### src/rtl/fft16_pkg.sv
// Shared types and address helpers for the 16-point radix-2 DIT FFT sequencer.
package fft16_pkg;

  localparam int N     = 16;
  localparam int LOG2N = 4;
  localparam int TW_AW = 3;
  localparam int AW    = $clog2(N);
  localparam int SW    = $clog2(LOG2N);

  typedef enum logic [1:0] {IDLE, RUN, DRAIN, DONE} state_e;

  // Upper operand address of butterfly k in stage s: grp*2^(s+1) + pos.
  function automatic logic [AW-1:0] bf_addr(input logic [SW-1:0] s, input logic [2:0] k);
    logic [AW-1:0] span, pos, grp;
    span = 4'd1 << s;
    pos  = {1'b0, k} & (span - 4'd1);
    grp  = {1'b0, k} >> s;
    return (grp << ({1'b0, s} + 3'd1)) + pos;
  endfunction

  function automatic logic [TW_AW-1:0] bf_tw(input logic [SW-1:0] s, input logic [2:0] k);
    logic [TW_AW-1:0] pos;
    pos = k & ((3'd1 << s) - 3'd1);
    return pos << (2'd3 - s);
  endfunction

endpackage

### src/rtl/fft16_seq_dly.sv
// Clearable DEPTH-stage shift register; carries read strobe and addresses to the write side.
module fft16_seq_dly #(
  parameter int DEPTH = 3,
  parameter int W     = 9
) (
  input  logic         clk_i,
  input  logic         rst_i,
  input  logic [W-1:0] d_i,
  output logic [W-1:0] q_o
);

  logic [W-1:0] sr_q [DEPTH];

  always_ff @(posedge clk_i or posedge rst_i) begin
    if (rst_i) begin
      for (int i = 0; i < DEPTH; i++) sr_q[i] <= '0;
    end else begin
      sr_q[0] <= d_i;
      for (int i = 1; i < DEPTH; i++) sr_q[i] <= sr_q[i-1];
    end
  end

  assign q_o = sr_q[DEPTH-1];

endmodule

### src/rtl/fft16_seq.sv
// Address/control sequencer for a shared FFT16 butterfly; writes land BF_LAT+1 cycles after reads.
// Optional FFT16_SEQ_INV_EN: latch inv on start and drive tw_conj during RUN for the inverse transform.
module fft16_seq
  import fft16_pkg::*;
#(
  parameter int BF_LAT = 2
) (
  input  logic             clk_i,
  input  logic             rst_i,
  input  logic             start_i,
  input  logic             inv_i,
  output logic             busy_o,
  output logic             done_o,
  output logic [SW-1:0]    stage_o,
  output logic             rd_en_o,
  output logic [AW-1:0]    rd_addr_a_o,
  output logic [AW-1:0]    rd_addr_b_o,
  output logic [TW_AW-1:0] tw_addr_o,
  output logic             tw_conj_o,
  output logic             wr_en_o,
  output logic [AW-1:0]    wr_addr_a_o,
  output logic [AW-1:0]    wr_addr_b_o
);

  localparam int D = BF_LAT + 1;

  state_e        state_q, state_d;
  logic [SW-1:0] s_q, s_d;
  logic [2:0]    k_q, k_d;
  logic [2:0]    dcnt_q, dcnt_d;
  logic          run_d, conj_d;

  logic             busy_q, done_q, rd_en_q, conj_q;
  logic [AW-1:0]    rd_a_q, rd_b_q;
  logic [TW_AW-1:0] tw_q;

  always_comb begin
    state_d = state_q;
    s_d     = s_q;
    k_d     = k_q;
    dcnt_d  = dcnt_q;
    case (state_q)
      IDLE: if (start_i) begin
        state_d = RUN;
        s_d     = '0;
        k_d     = '0;
      end
      RUN: if (k_q == 3'd7) begin
        state_d = DRAIN;
        dcnt_d  = '0;
      end else begin
        k_d = k_q + 3'd1;
      end
      // Hold off the next stage until the last write of this one has landed.
      DRAIN: if (dcnt_q == 3'(D - 1)) begin
        if (s_q == 2'd3) begin
          state_d = DONE;
        end else begin
          state_d = RUN;
          s_d     = s_q + 2'd1;
          k_d     = '0;
        end
      end else begin
        dcnt_d = dcnt_q + 3'd1;
      end
      default: state_d = IDLE;
    endcase
  end

  assign run_d = (state_d == RUN);

`ifdef FFT16_SEQ_INV_EN
  logic inv_q, inv_d;
  assign inv_d  = (state_q == IDLE && start_i) ? inv_i : inv_q;
  assign conj_d = run_d & inv_d;
  always_ff @(posedge clk_i or posedge rst_i) begin
    if (rst_i) inv_q <= 1'b0;
    else       inv_q <= inv_d;
  end
`else
  logic unused_inv;
  assign unused_inv = inv_i;
  assign conj_d     = 1'b0;
`endif

  always_ff @(posedge clk_i or posedge rst_i) begin
    if (rst_i) begin
      state_q <= IDLE;
      s_q     <= '0;
      k_q     <= '0;
      dcnt_q  <= '0;
      busy_q  <= 1'b0;
      done_q  <= 1'b0;
      rd_en_q <= 1'b0;
      rd_a_q  <= '0;
      rd_b_q  <= '0;
      tw_q    <= '0;
      conj_q  <= 1'b0;
    end else begin
      state_q <= state_d;
      s_q     <= s_d;
      k_q     <= k_d;
      dcnt_q  <= dcnt_d;
      busy_q  <= run_d || (state_d == DRAIN);
      done_q  <= (state_d == DONE);
      rd_en_q <= run_d;
      rd_a_q  <= run_d ? bf_addr(s_d, k_d) : '0;
      rd_b_q  <= run_d ? bf_addr(s_d, k_d) + (4'd1 << s_d) : '0;
      tw_q    <= run_d ? bf_tw(s_d, k_d) : '0;
      conj_q  <= conj_d;
    end
  end

  logic [2*AW:0] wr_bus;

  fft16_seq_dly #(
    .DEPTH(D),
    .W    (2*AW + 1)
  ) u_dly (
    .clk_i(clk_i),
    .rst_i(rst_i),
    .d_i  ({rd_en_q, rd_a_q, rd_b_q}),
    .q_o  (wr_bus)
  );

  assign wr_en_o     = wr_bus[2*AW];
  assign wr_addr_a_o = wr_bus[2*AW-1:AW];
  assign wr_addr_b_o = wr_bus[AW-1:0];

  assign busy_o      = busy_q;
  assign done_o      = done_q;
  assign stage_o     = s_q;
  assign rd_en_o     = rd_en_q;
  assign rd_addr_a_o = rd_a_q;
  assign rd_addr_b_o = rd_b_q;
  assign tw_addr_o   = tw_q;
  assign tw_conj_o   = conj_q;

endmodule

### config.mk
export PLATFORM = asap7
export DESIGN_NAME = fft16_seq
export DESIGN_NICKNAME = d
export VERILOG_FILES = /design/src/rtl/fft16_pkg.sv /design/src/rtl/fft16_seq_dly.sv /design/src/rtl/fft16_seq.sv
export SDC_FILE = /design/constraint.sdc
export NUM_CORES = 1
export LEC_CHECK = 0
export ABC_AREA = 0
export BUFFER_PORTS_ARGS = -buffer_cell BUFx2_ASAP7_75t_R
export CAP_MARGIN = 20
export CORE_MARGIN = 1
export CORE_UTILIZATION = 30
export CORNER = WC
export CTS_CLUSTER_DIAMETER = 5
export DETAILED_ROUTE_END_ITERATION = 8
export GPL_TIMING_DRIVEN = 0
export PLACE_DENSITY = 0.58
export REMOVE_ABC_BUFFERS = 1
export SLEW_MARGIN = 20
export SYNTH_ARGS = -nofsm -noshare
export SYNTH_HDL_FRONTEND = slang
export SYNTH_SLANG_ARGS = --single-unit
export TNS_END_PERCENT = 30
### constraint.sdc
# times in ps, capacitances in fF
create_clock -name clk_i -period 640 [get_ports clk_i]
set_clock_uncertainty 10 [all_clocks]
set_input_delay 128 -clock clk_i [delete_from_list [all_inputs] [get_ports clk_i]]
set_output_delay 128 -clock clk_i [all_outputs]
set_load 3 [all_outputs]
==> results of run 1 <==
worst paths after layout:
| check | slack [ps] | start | depth (start not counted) | endpoint |
|---|---|---|---|---|
| max in group asynchronous | 484 | rst_i | 4 | rd_addr_a_o[2] |
| worst max-delay path | 104 | state_q[0] | 6 | rd_addr_b_o[1] |
| worst min-delay path | 21 | rst_i | 2 | u_dly.q_o[3] |
| worst max register to register | 104 | state_q[0] | 6 | rd_addr_b_o[1] |
| min in group clk_i | 45 | u_dly.sr_q[12] | 1 | u_dly.q_o[3] |
| worst min register to register | 45 | u_dly.sr_q[12] | 1 | u_dly.q_o[3] |
layout make-up:
class                   instances  area, µm²
fillers                       502       63.9
flip-flops and latches         51       19.3
multi-input cells              69       7.12
repair buffers                 29       2.49
inverters                      53       2.45
tie cells                      52       2.27
well taps                      74       2.16
clock buffers                   5      0.365
clock inverters                 3      0.292
sequential cells by signal (all words and copies together) (netlist names):
signal,count
busy_o,1
dcnt_q,3
done_o,1
k_q,3
rd_addr_a_o,4
rd_addr_b_o,4
rd_en_o,1
stage_o,2
state_q,2
tw_addr_o,3
u_dly.q_o,9
u_dly.sr_q,18
logic make-up after synthesis:
kind of cell / Yosys count
compound gates: 34
xor+xnor: 1
buf+inv: 69
flops: 51
other cells: 2
simple gates: 34
metal layers:
metal  share of wire [%]  routed length, µm
M2                    39                177
M3                    51                234
M4                   7.5                 34
M5                   1.8                  8
M6                     0                  0
M7                     0                  0
power breakdown:
part	internal, mW	switching, mW
combinational	0.0511	0.0598
sequential	0.107	0.0170
clock	0.00894	0.0251
stage by stage:
step | cell area, µm² | std cells | hold WS, ps
2_1_floorplan | 31.1 | 225 | 57.2
3_3_place_gp | 35.3 | 326 | 57.4
3_5_place_dp | 35.8 | 328 | 58.2
4_1_cts | 36.5 | 336 | 16.5
5_1_grt | 36.5 | 336 | 11.8
6_report | 36.5 | 336 | 21.1
synth_stat cells (all sizes together), types with 2 or more instances:
cell type / n
INV: 53
DFFASRHQN: 51
BUF: 16
AND2: 8
AO21: 8
OA21: 8
OR3: 7
OAI21: 5
AND3: 4
NOR2: 4
OA211: 4
OR2: 4
NAND2: 3
AND5: 2
AO32: 2
AOI21: 2
worst reg2reg max path: cells and delay by family, from the launching register on:
kind / cells / stage delay [ps]
flops: 1 / 157
simple gates: 1 / 112
compound gates: 3 / 155
buf+inv: 2 / 104
==> flow_summary.json, run 1 <==
{
  "outcome": "finished clean",
  "hpwl_um": 338,
  "ir_drop_mv": 1.88,
  "p_leak_nw": 311,
  "die_x_um": 12.1,
  "synthArstFlopShare_pct": 100,
  "grt_util_m3_pct": 8.12,
  "synth_seq_area_share_pct": 63.4,
  "overflow": 0,
  "cts_root_buffer": "BUFx2",
  "synth_area_leaders": "DFFASRHQNx1 (63%), INVx1 (7.5%), OA21x2 (2.7%)",
  "hold_buffers": 0,
  "cp-start-kind": "flip-flop",
  "yosysWarnings": 1,
  "cts-htree-levels": 2,
  "start_util_pct": 30.4,
  "max_slew_margin_pct": 42.2,
  "synth-main-ff-cell": "DFFASRHQNx1",
  "synth_area_um2": 30.5,
  "crit_arrival_ps": 617,
  "path_buf_inv": 2,
  "ant_nets": 0,
  "fin_util_pct": 36.4,
  "area_growth_pct": 19.7,
  "ys_seq_elements": 51,
  "crit_family": "flip-flops",
  "synth_compound_area_share_pct": 12.4,
  "cp_max_fo": 12,
  "hold_violations": 0,
  "numCtsBuffers": 5,
  "synth_comb_area_leader": "buffers and inverters",
  "cp_cell_sequence": "INVx1 -> OR5x2 -> OAI21x1 -> INVx1 -> AO33x2 -> AO21x2",
  "grt_max_degree": 25,
  "drive_gt1_share_pct": 27.1,
  "wl_per_cell_um": 1.35,
  "crit_slowest_cell": "DFFASRHQNx1",
  "worst_slew_pin_slew_ps": 185,
  "totalWireLength_um": 455,
  "clockBufferDepth": 2,
  "cts_tree": "done",
  "grt_busiest_layer": "M2",
  "setup_viol": 0,
  "max_stage_delay_ps": 157,
  "synth_cell_types": 34,
  "post-route-min-period_ps": 536,
  "yosys.area_share.xor_xnor_pct": 0.526,
  "clock.fmax_ghz": 1.87,
  "gp_congestion": 0.483,
  "pre_cts_ws_ps": 119,
  "synth_simple_gate_area_share_pct": 10.4,
  "core_um2": 100,
  "grt_usage_pct": 3.87,
  "num_vias": 1732,
  "portBuffers": 27,
  "setup_slack_ps": 104,
  "synth_top_area_cell": "DFFASRHQNx1",
  "rsz0062_at_grt": "false",
  "avgSynthCellArea_um2": 0.160,
  "grt_util_m2_pct": 8.33,
  "drt_iter0_drc": 76,
  "p_total_uw": 269,
  "rows": 37,
  "worst_hold_path_type": "in2async",
  "diodes": 0,
  "clk_latency_ps": 88,
  "grt_pass1_wl_um": 733,
  "synth_cells": 191,
  "tns_ps": 0,
  "die_y_um": 12.1,
  "fin_crit_sh_pct": 83.8,
  "slew_violations": 0,
  "cp-end-kind": "flip-flop",
  "worstPathRequired_ps": 720,
  "pin_count": 30,
  "ctsResizeCount": 0,
  "path_clk_slew_ps": 77,
  "crit_top_cell": "INVx1",
  "cap_violations": 0,
  "die_area_um2": 146,
  "path_class": "reg2reg",
  "synth_top_area_share_pct": 63.4,
  "first_pass_iters": 3,
  "nets": 265,
  "drcViolationCount": 0,
  "synth_adder_area_share_pct": 0,
  "cts.sink_count": 51,
  "cts_setup_buffers": 0,
  "use_m4_pct": 1.41,
  "avgViaCountPerCell": 5.15,
  "first_global_vias": 1627,
  "final_cell_mix": "INVx1 (51), DFFASRHQNx1 (51), TIEHIx1 (51), BUFx2 (32)",
  "powerDensity_nw_per_um2": 7370
}
(Power assumes the default switching activity.)
==> run 2: changes to the inputs <==
ABC_AREA = 1   (was 0)
PLACE_DENSITY = 0.59   (was 0.58)
clock period = 435 ps   (was 640 ps; I/O delays follow)
==> run 2 against run 1 <==
  * Critical path depth up 4
  * Total power up 47%
  * Routed wire length down 5.7%
  * First-iteration DRC count down 64%
  * Critical path type unchanged
  * Sequential cell count unchanged
  * Clock-buffer cell count unchanged
  * The run now ends with setup timing unresolved
  * Clock power up 53%
==> flow_summary.json, run 2 <==
{
  "outcome": "finished with violations",
  "failed_checks": "setup timing",
  "clock.fmax_ghz": 2.29,
  "numCtsBuffers": 5,
  "critPathLaunch": "state_q[1]",
  "drcViolationCount": 0,
  "top_register": "u_dly.sr_q",
  "cts-htree-levels": 2,
  "grt_pass1_wl_um": 709,
  "synth-main-ff-cell": "DFFASRHQNx1",
  "hold_violations": 0,
  "reg2reg_to": "tw_addr_o[2]",
  "worstPathRequired_ps": 489,
  "cp-end-kind": "flip-flop",
  "slew_violations": 0,
  "fin_crit_sh_pct": 100,
  "yosysMostFrequentCell": "INVx1",
  "nets": 296,
  "avgSynthCellArea_um2": 0.153,
  "yosysWarnings": 1,
  "pin_count": 30,
  "core_um2": 101,
  "synthArstFlopShare_pct": 100,
  "path_class": "reg2reg",
  "start_util_pct": 30.7,
  "synth_cells": 202,
  "diodes": 0,
  "cap_violations": 0,
  "setup_slack_ps": -0.848,
  "first_global_vias": 1588,
  "cp_max_fo": 5,
  "worst_slew_pin_slew_ps": 99.9,
  "fin_util_pct": 38.9,
  "crit_end": "tw_addr_o[2]",
  "synth_seq_area_share_pct": 62.4,
  "stdcell_area_um2": 39.3,
  "rsz0062_at_grt": "true",
  "wl_per_cell_um": 1.17,
  "p_leak_nw": 336,
  "cts_tree": "done",
  "portBuffers": 27,
  "setup_viol": 1,
  "synth_top_area_share_pct": 62.4,
  "grt_max_degree": 24,
  "drive_gt1_share_pct": 27.0,
  "overflow": 0,
  "ff2ff_setup_slack_ps": -0.8,
  "hpwl_um": 334,
  "die_x_um": 12.2,
  "cp-start-kind": "flip-flop",
  "grt_usage_pct": 3.76,
  "ys_seq_elements": 51,
  "synth_top_area_cell": "DFFASRHQNx1",
  "rows": 37,
  "clk_latency_ps": 89,
  "first_pass_iters": 3,
  "die_y_um": 12.2,
  "ant_nets": 0,
  "final_cell_mix": "INVx1 (58), DFFASRHQNx1 (51), TIEHIx1 (51), BUFx2 (42), NAND2x1 (15)",
  "area_growth_pct": 26.8,
  "drt_iter0_drc": 27,
  "crit_arrival_ps": 489,
  "wl_m4_um": 29,
  "ir_drop_mv": 2.85,
  "synth_cell_types": 26,
  "r2r_cells": 10,
  "mostFrequentLayoutCell": "INVx1",
  "clockBufferDepth": 2,
  "filler_cell_count": 505,
  "powerDensity_nw_per_um2": 10100,
  "wl_m2_um": 167,
  "worst_hold_path_type": "in2async",
  "num_vias": 1695,
  "place_area_um2": 37.0,
  "cts_root_buffer": "BUFx2",
  "post-route-min-period_ps": 436,
  "largest_reg_flops": 18,
  "netlist_top_cells_count": "INVx1 (60), DFFASRHQNx1 (51), NAND2x1 (16)",
  "die_area_um2": 148,
  "synth_area_leaders": "DFFASRHQNx1 (62%), INVx1 (8.5%), NAND2x1 (4.5%)",
  "path_clk_slew_ps": 78,
  "pre_cts_ws_ps": -26.7,
  "m3_length_um": 224,
  "avgViaCountPerCell": 4.62,
  "synth_area_um2": 31.0,
  "cts.sink_count": 51,
  "worst_hold_slack_ps": 10.4,
  "r2r_start": "state_q[1]",
  "tns_ps": -0.848,
  "gp_congestion": 0.481,
  "totalWireLength_um": 429,
  "max_slew_margin_pct": 68.8
}
==> run 2: changes by cell type after synthesis, moves of 4 or more <==
cell     change
NOR2x1       +9
INVx1        +8
AND2x2       -5
NAND2x1     +13
OAI21x1      +5
AO21x1       -4
OR3x1        -5
OA21x2       -4
==> run 2: power by group <==
part	switching, mW	leakage, nW	internal (mW)
Combinational	0.109	213	0.0679
Clock	0.0380	10.5	0.0139
Sequential	0.0152	112	0.151
Total	0.162	336	0.233
==> run 2: critical path: stages (launching register included) <==
cell and delay [ps]:
DFFASRHQNx1 130, BUFx3 43, INVx2 11, NOR2x1 27
NOR2x1 30, NAND2x1 24, NAND2x1 30, OAI21x1 35
NOR2x1 23, OAI21x1 22, NAND2x2 23
==> run 2: logic make-up after synthesis <==
logic type      after synthesis  synth area share [%]
xor+xnor                      2                  1.04
flops                        51                  62.4
buf+inv                      77                  12.4
compound gates               25                  9.18
simple gates                 45                  14.7
other cells                   2                 0.282
==> run 2: repair_timing <==
item,CTS,global route
hold endpoints to repair,11,0
setup endpoints to repair,7,8
hold buffers,1,0
pin swaps,4,8
setup buffers,11,3
resized for setup,2,4
==> run 2: worst min path at each step <==
stage / to / slack, ps
finish: u_dly.sr_q[15] / 10
global route: u_dly.sr_q[15] / 5
CTS: u_dly.q_o[2] / 8
detailed placement: u_dly.sr_q[14] / 58
global placement: u_dly.q_o[8] / 57
floorplan: u_dly.q_o[0] / 57
==> run 2: layer usage <==
| metal | global-route usage, % | share of wire (%) | up-vias |
|---|---|---|---|
| M6 | 0 | 0 | 0 |
| M4 | 1.50 | 6.8 | 16 |
| M1 | - | - | 688 |
| M3 | 7.76 | 52 | 59 |
| M5 | 1.00 | 1.9 | 0 |
| M7 | 0 | 0 | - |
| M2 | 8.13 | 39 | 932 |
==> run 2: area by class of cell <==
type	instances	area, µm²	area share [%]
inverter	66	3.08	7.83
clock buffer	5	0.365	0.928
clock inverter	3	0.539	1.37
sequential	51	19.3	49.2
timing repair buffer	44	3.69	9.39
tie	52	2.27	5.79
tap	74	2.16	5.49
multi-input combinational	72	7.84	20.0
==> run 2: through the flow <==
step,power [mW],cells
after floorplan,0.301,241
after global placement,0.332,342
after detailed placement,0.336,344
after CTS,0.395,364
after global routing,0.413,367
final,0.395,367
==> run 3: changes to the inputs <==
CORE_UTILIZATION = 50   (was 30)
PLACE_DENSITY = 0.84   (was 0.59)
==> run 3 against run 2 <==
  * The run now ends clean
  * Global-route usage increased by 1.8 points
  * Sequential cell count unchanged
  * Die area decreased by 34%
  * Sequential share of layout area increased by 1.0 points
  * Non-clock buffer count decreased by 4
  * Sequential power about the same
  * Final cell count decreased by 6.0%
  * First-iteration DRC count decreased by 44%
  * Critical endpoint is now rd_addr_b_o[2]
  * Largest power group unchanged
==> flow_summary.json, run 3 (synthesis gave the netlist of run 2 again) <==
{
  "first_pass_iters": 2,
  "worst_hold_path_type": "in2async",
  "num_vias": 1738,
  "first_global_vias": 1644,
  "final_cell_mix": "INVx1 (58), DFFASRHQNx1 (51), TIEHIx1 (51), BUFx2 (40), NAND2x1 (16)",
  "die_area_um2": 97.4,
  "p_total_uw": 388,
  "nets": 292,
  "use_m4_pct": 2.19,
  "cp-start-kind": "flip-flop",
  "crit_top_cell": "NOR2x2",
  "clk_latency_ps": 85,
  "drive_gt1_share_pct": 26.0,
  "crit_slowest_cell": "DFFASRHQNx1",
  "grt_usage_pct": 5.60,
  "overflow": 0,
  "cp-end-kind": "flip-flop",
  "rows": 28,
  "slew_violations": 0,
  "post-route-min-period_ps": 423,
  "ir_drop_mv": 3.30,
  "clkPwrFrac_pct": 12.4,
  "grt_util_m2_pct": 11.6,
  "path_clk_slew_ps": 72,
  "cp_max_fo": 7,
  "start_util_pct": 52.3,
  "hold_violations": 0,
  "die_x_um": 9.87,
  "ant_nets": 0,
  "max_stage_delay_ps": 110,
  "avgViaCountPerCell": 5.04,
  "switching_power_uw": 159,
  "p_leak_nw": 329,
  "max_slew_margin_pct": 70.0,
  "diodes": 0,
  "powerDensity_nw_per_um2": 10100,
  "worst_slew_pin_slew_ps": 95.9,
  "portBuffers": 27,
  "p_comb_share_pct": 44.8,
  "setup_viol": 0,
  "top_register": "u_dly.sr_q",
  "cts.sink_count": 51,
  "hpwl_um": 317,
  "fin_crit_sh_pct": 97.3,
  "cts-htree-levels": 2,
  "cts_root_buffer": "BUFx2",
  "grt_max_degree": 27,
  "die_y_um": 9.87,
  "gp_congestion": 0.504,
  "core_um2": 59.2,
  "numCtsBuffers": 5,
  "fin_cells": 345,
  "wl_per_cell_um": 1.20,
  "pin_count": 30,
  "drcViolationCount": 0,
  "largest_reg_flops": 18,
  "seqPwrFrac_pct": 42.9,
  "intPower_uw": 229,
  "fin_util_pct": 65.0,
  "cts_tree": "done",
  "crit_arrival_ps": 472,
  "clock.fmax_ghz": 2.36,
  "worstPathRequired_ps": 484,
  "rsz0062_at_grt": "true",
  "cp_cell_sequence": "BUFx3 -> NOR2x2 -> INVx4 -> OAI21x1 -> NOR2x2 -> NOR2x2 -> OAI21x1 -> NAND2x1",
  "area_growth_pct": 24.1,
  "clockBufferDepth": 2,
  "drt_iter0_drc": 15,
  "outcome": "finished clean",
  "mostFrequentLayoutCell": "INVx1",
  "switching_share_pct": 40.9,
  "filler_cell_count": 312,
  "grt_busiest_layer": "M3",
  "totalWireLength_um": 413,
  "path_class": "reg2reg",
  "dp.cells": 326,
  "grt_util_m3_pct": 12.1,
  "cap_violations": 0,
  "grt_pass1_wl_um": 719
}
run 3: metal layers:
metal,up-vias,share of wire [%],wire [µm]
M4,15,9.0,37
M1,680,-,-
M2,957,32,133
M6,0,0,0
M3,86,56,232
M5,0,2.2,9
M7,-,0,0
run 3: critical path, delay by kind of cell (launching register included):
family / cells / cell delay [ps]
and+or+nand+nor: 4 / 139
DFF: 1 / 110
AOI/OAI and AO/OA: 2 / 68
buffers and inverters: 2 / 66
run 3: final timing paths:
kind	slack (ps)	depth (start not counted)	from	endpoint
max	12	8	state_q[1]	rd_addr_b_o[2]
min reg2reg	44	1	u_dly.sr_q[20]	u_dly.sr_q[11]
min	10	3	rst_i	u_dly.q_o[8]
min in group clk_i	44	1	u_dly.sr_q[20]	u_dly.sr_q[11]
max reg2reg	12	8	state_q[1]	rd_addr_b_o[2]
max in group asynchronous	334	4	rst_i	stage_o[0]
run 3: metrics by stage:
step | worst slack (ps) | setup TNS [ps] | area (µm²) | hold WS, ps
after CTS | 1.05 | 0 | 38.0 | 8.01
after floorplan | 9.48 | 0 | 32.4 | 57.2
final | 11.8 | 0 | 38.5 | 9.55
after global placement | -18.5 | -48.1 | 36.0 | 57.2
after global routing | -3.97 | -10.2 | 38.5 | 3.09
after detailed placement | -21.1 | -60.5 | 36.6 | 58.0
run 3: what timing repair did:
item | in CTS | in global routing
gates resized for setup | 0 | 4
hold endpoints to repair | 1 | 0
pin swaps | 1 | 4
hold buffers | 1 | 0
setup buffers | 6 | 4
endpoints found under the setup margin | 7 | 7
gates cloned | 0 | 0
run 3: power groups by stage:
stage / logic [mW] / clock network [mW] / registers [mW]
after CTS: 0.170 / 0.0495 / 0.167
after detailed placement: 0.162 / 0 / 0.173
final: 0.174 / 0.0480 / 0.167
after global routing: 0.183 / 0.0526 / 0.169
after floorplan: 0.130 / 0 / 0.171
after global placement: 0.159 / 0 / 0.172
run 3: final cells by class:
class | count | area [µm²] | area share (%)
clock buffers | 5 | 0.365 | 0.948
clock inverters | 3 | 0.481 | 1.25
inverters | 66 | 3.08 | 8.00
multi-input cells | 72 | 7.84 | 20.4
flip-flops and latches | 51 | 19.3 | 50.3
well taps | 56 | 1.63 | 4.25
tie cells | 52 | 2.27 | 5.91
repair buffers | 40 | 3.46 | 8.98
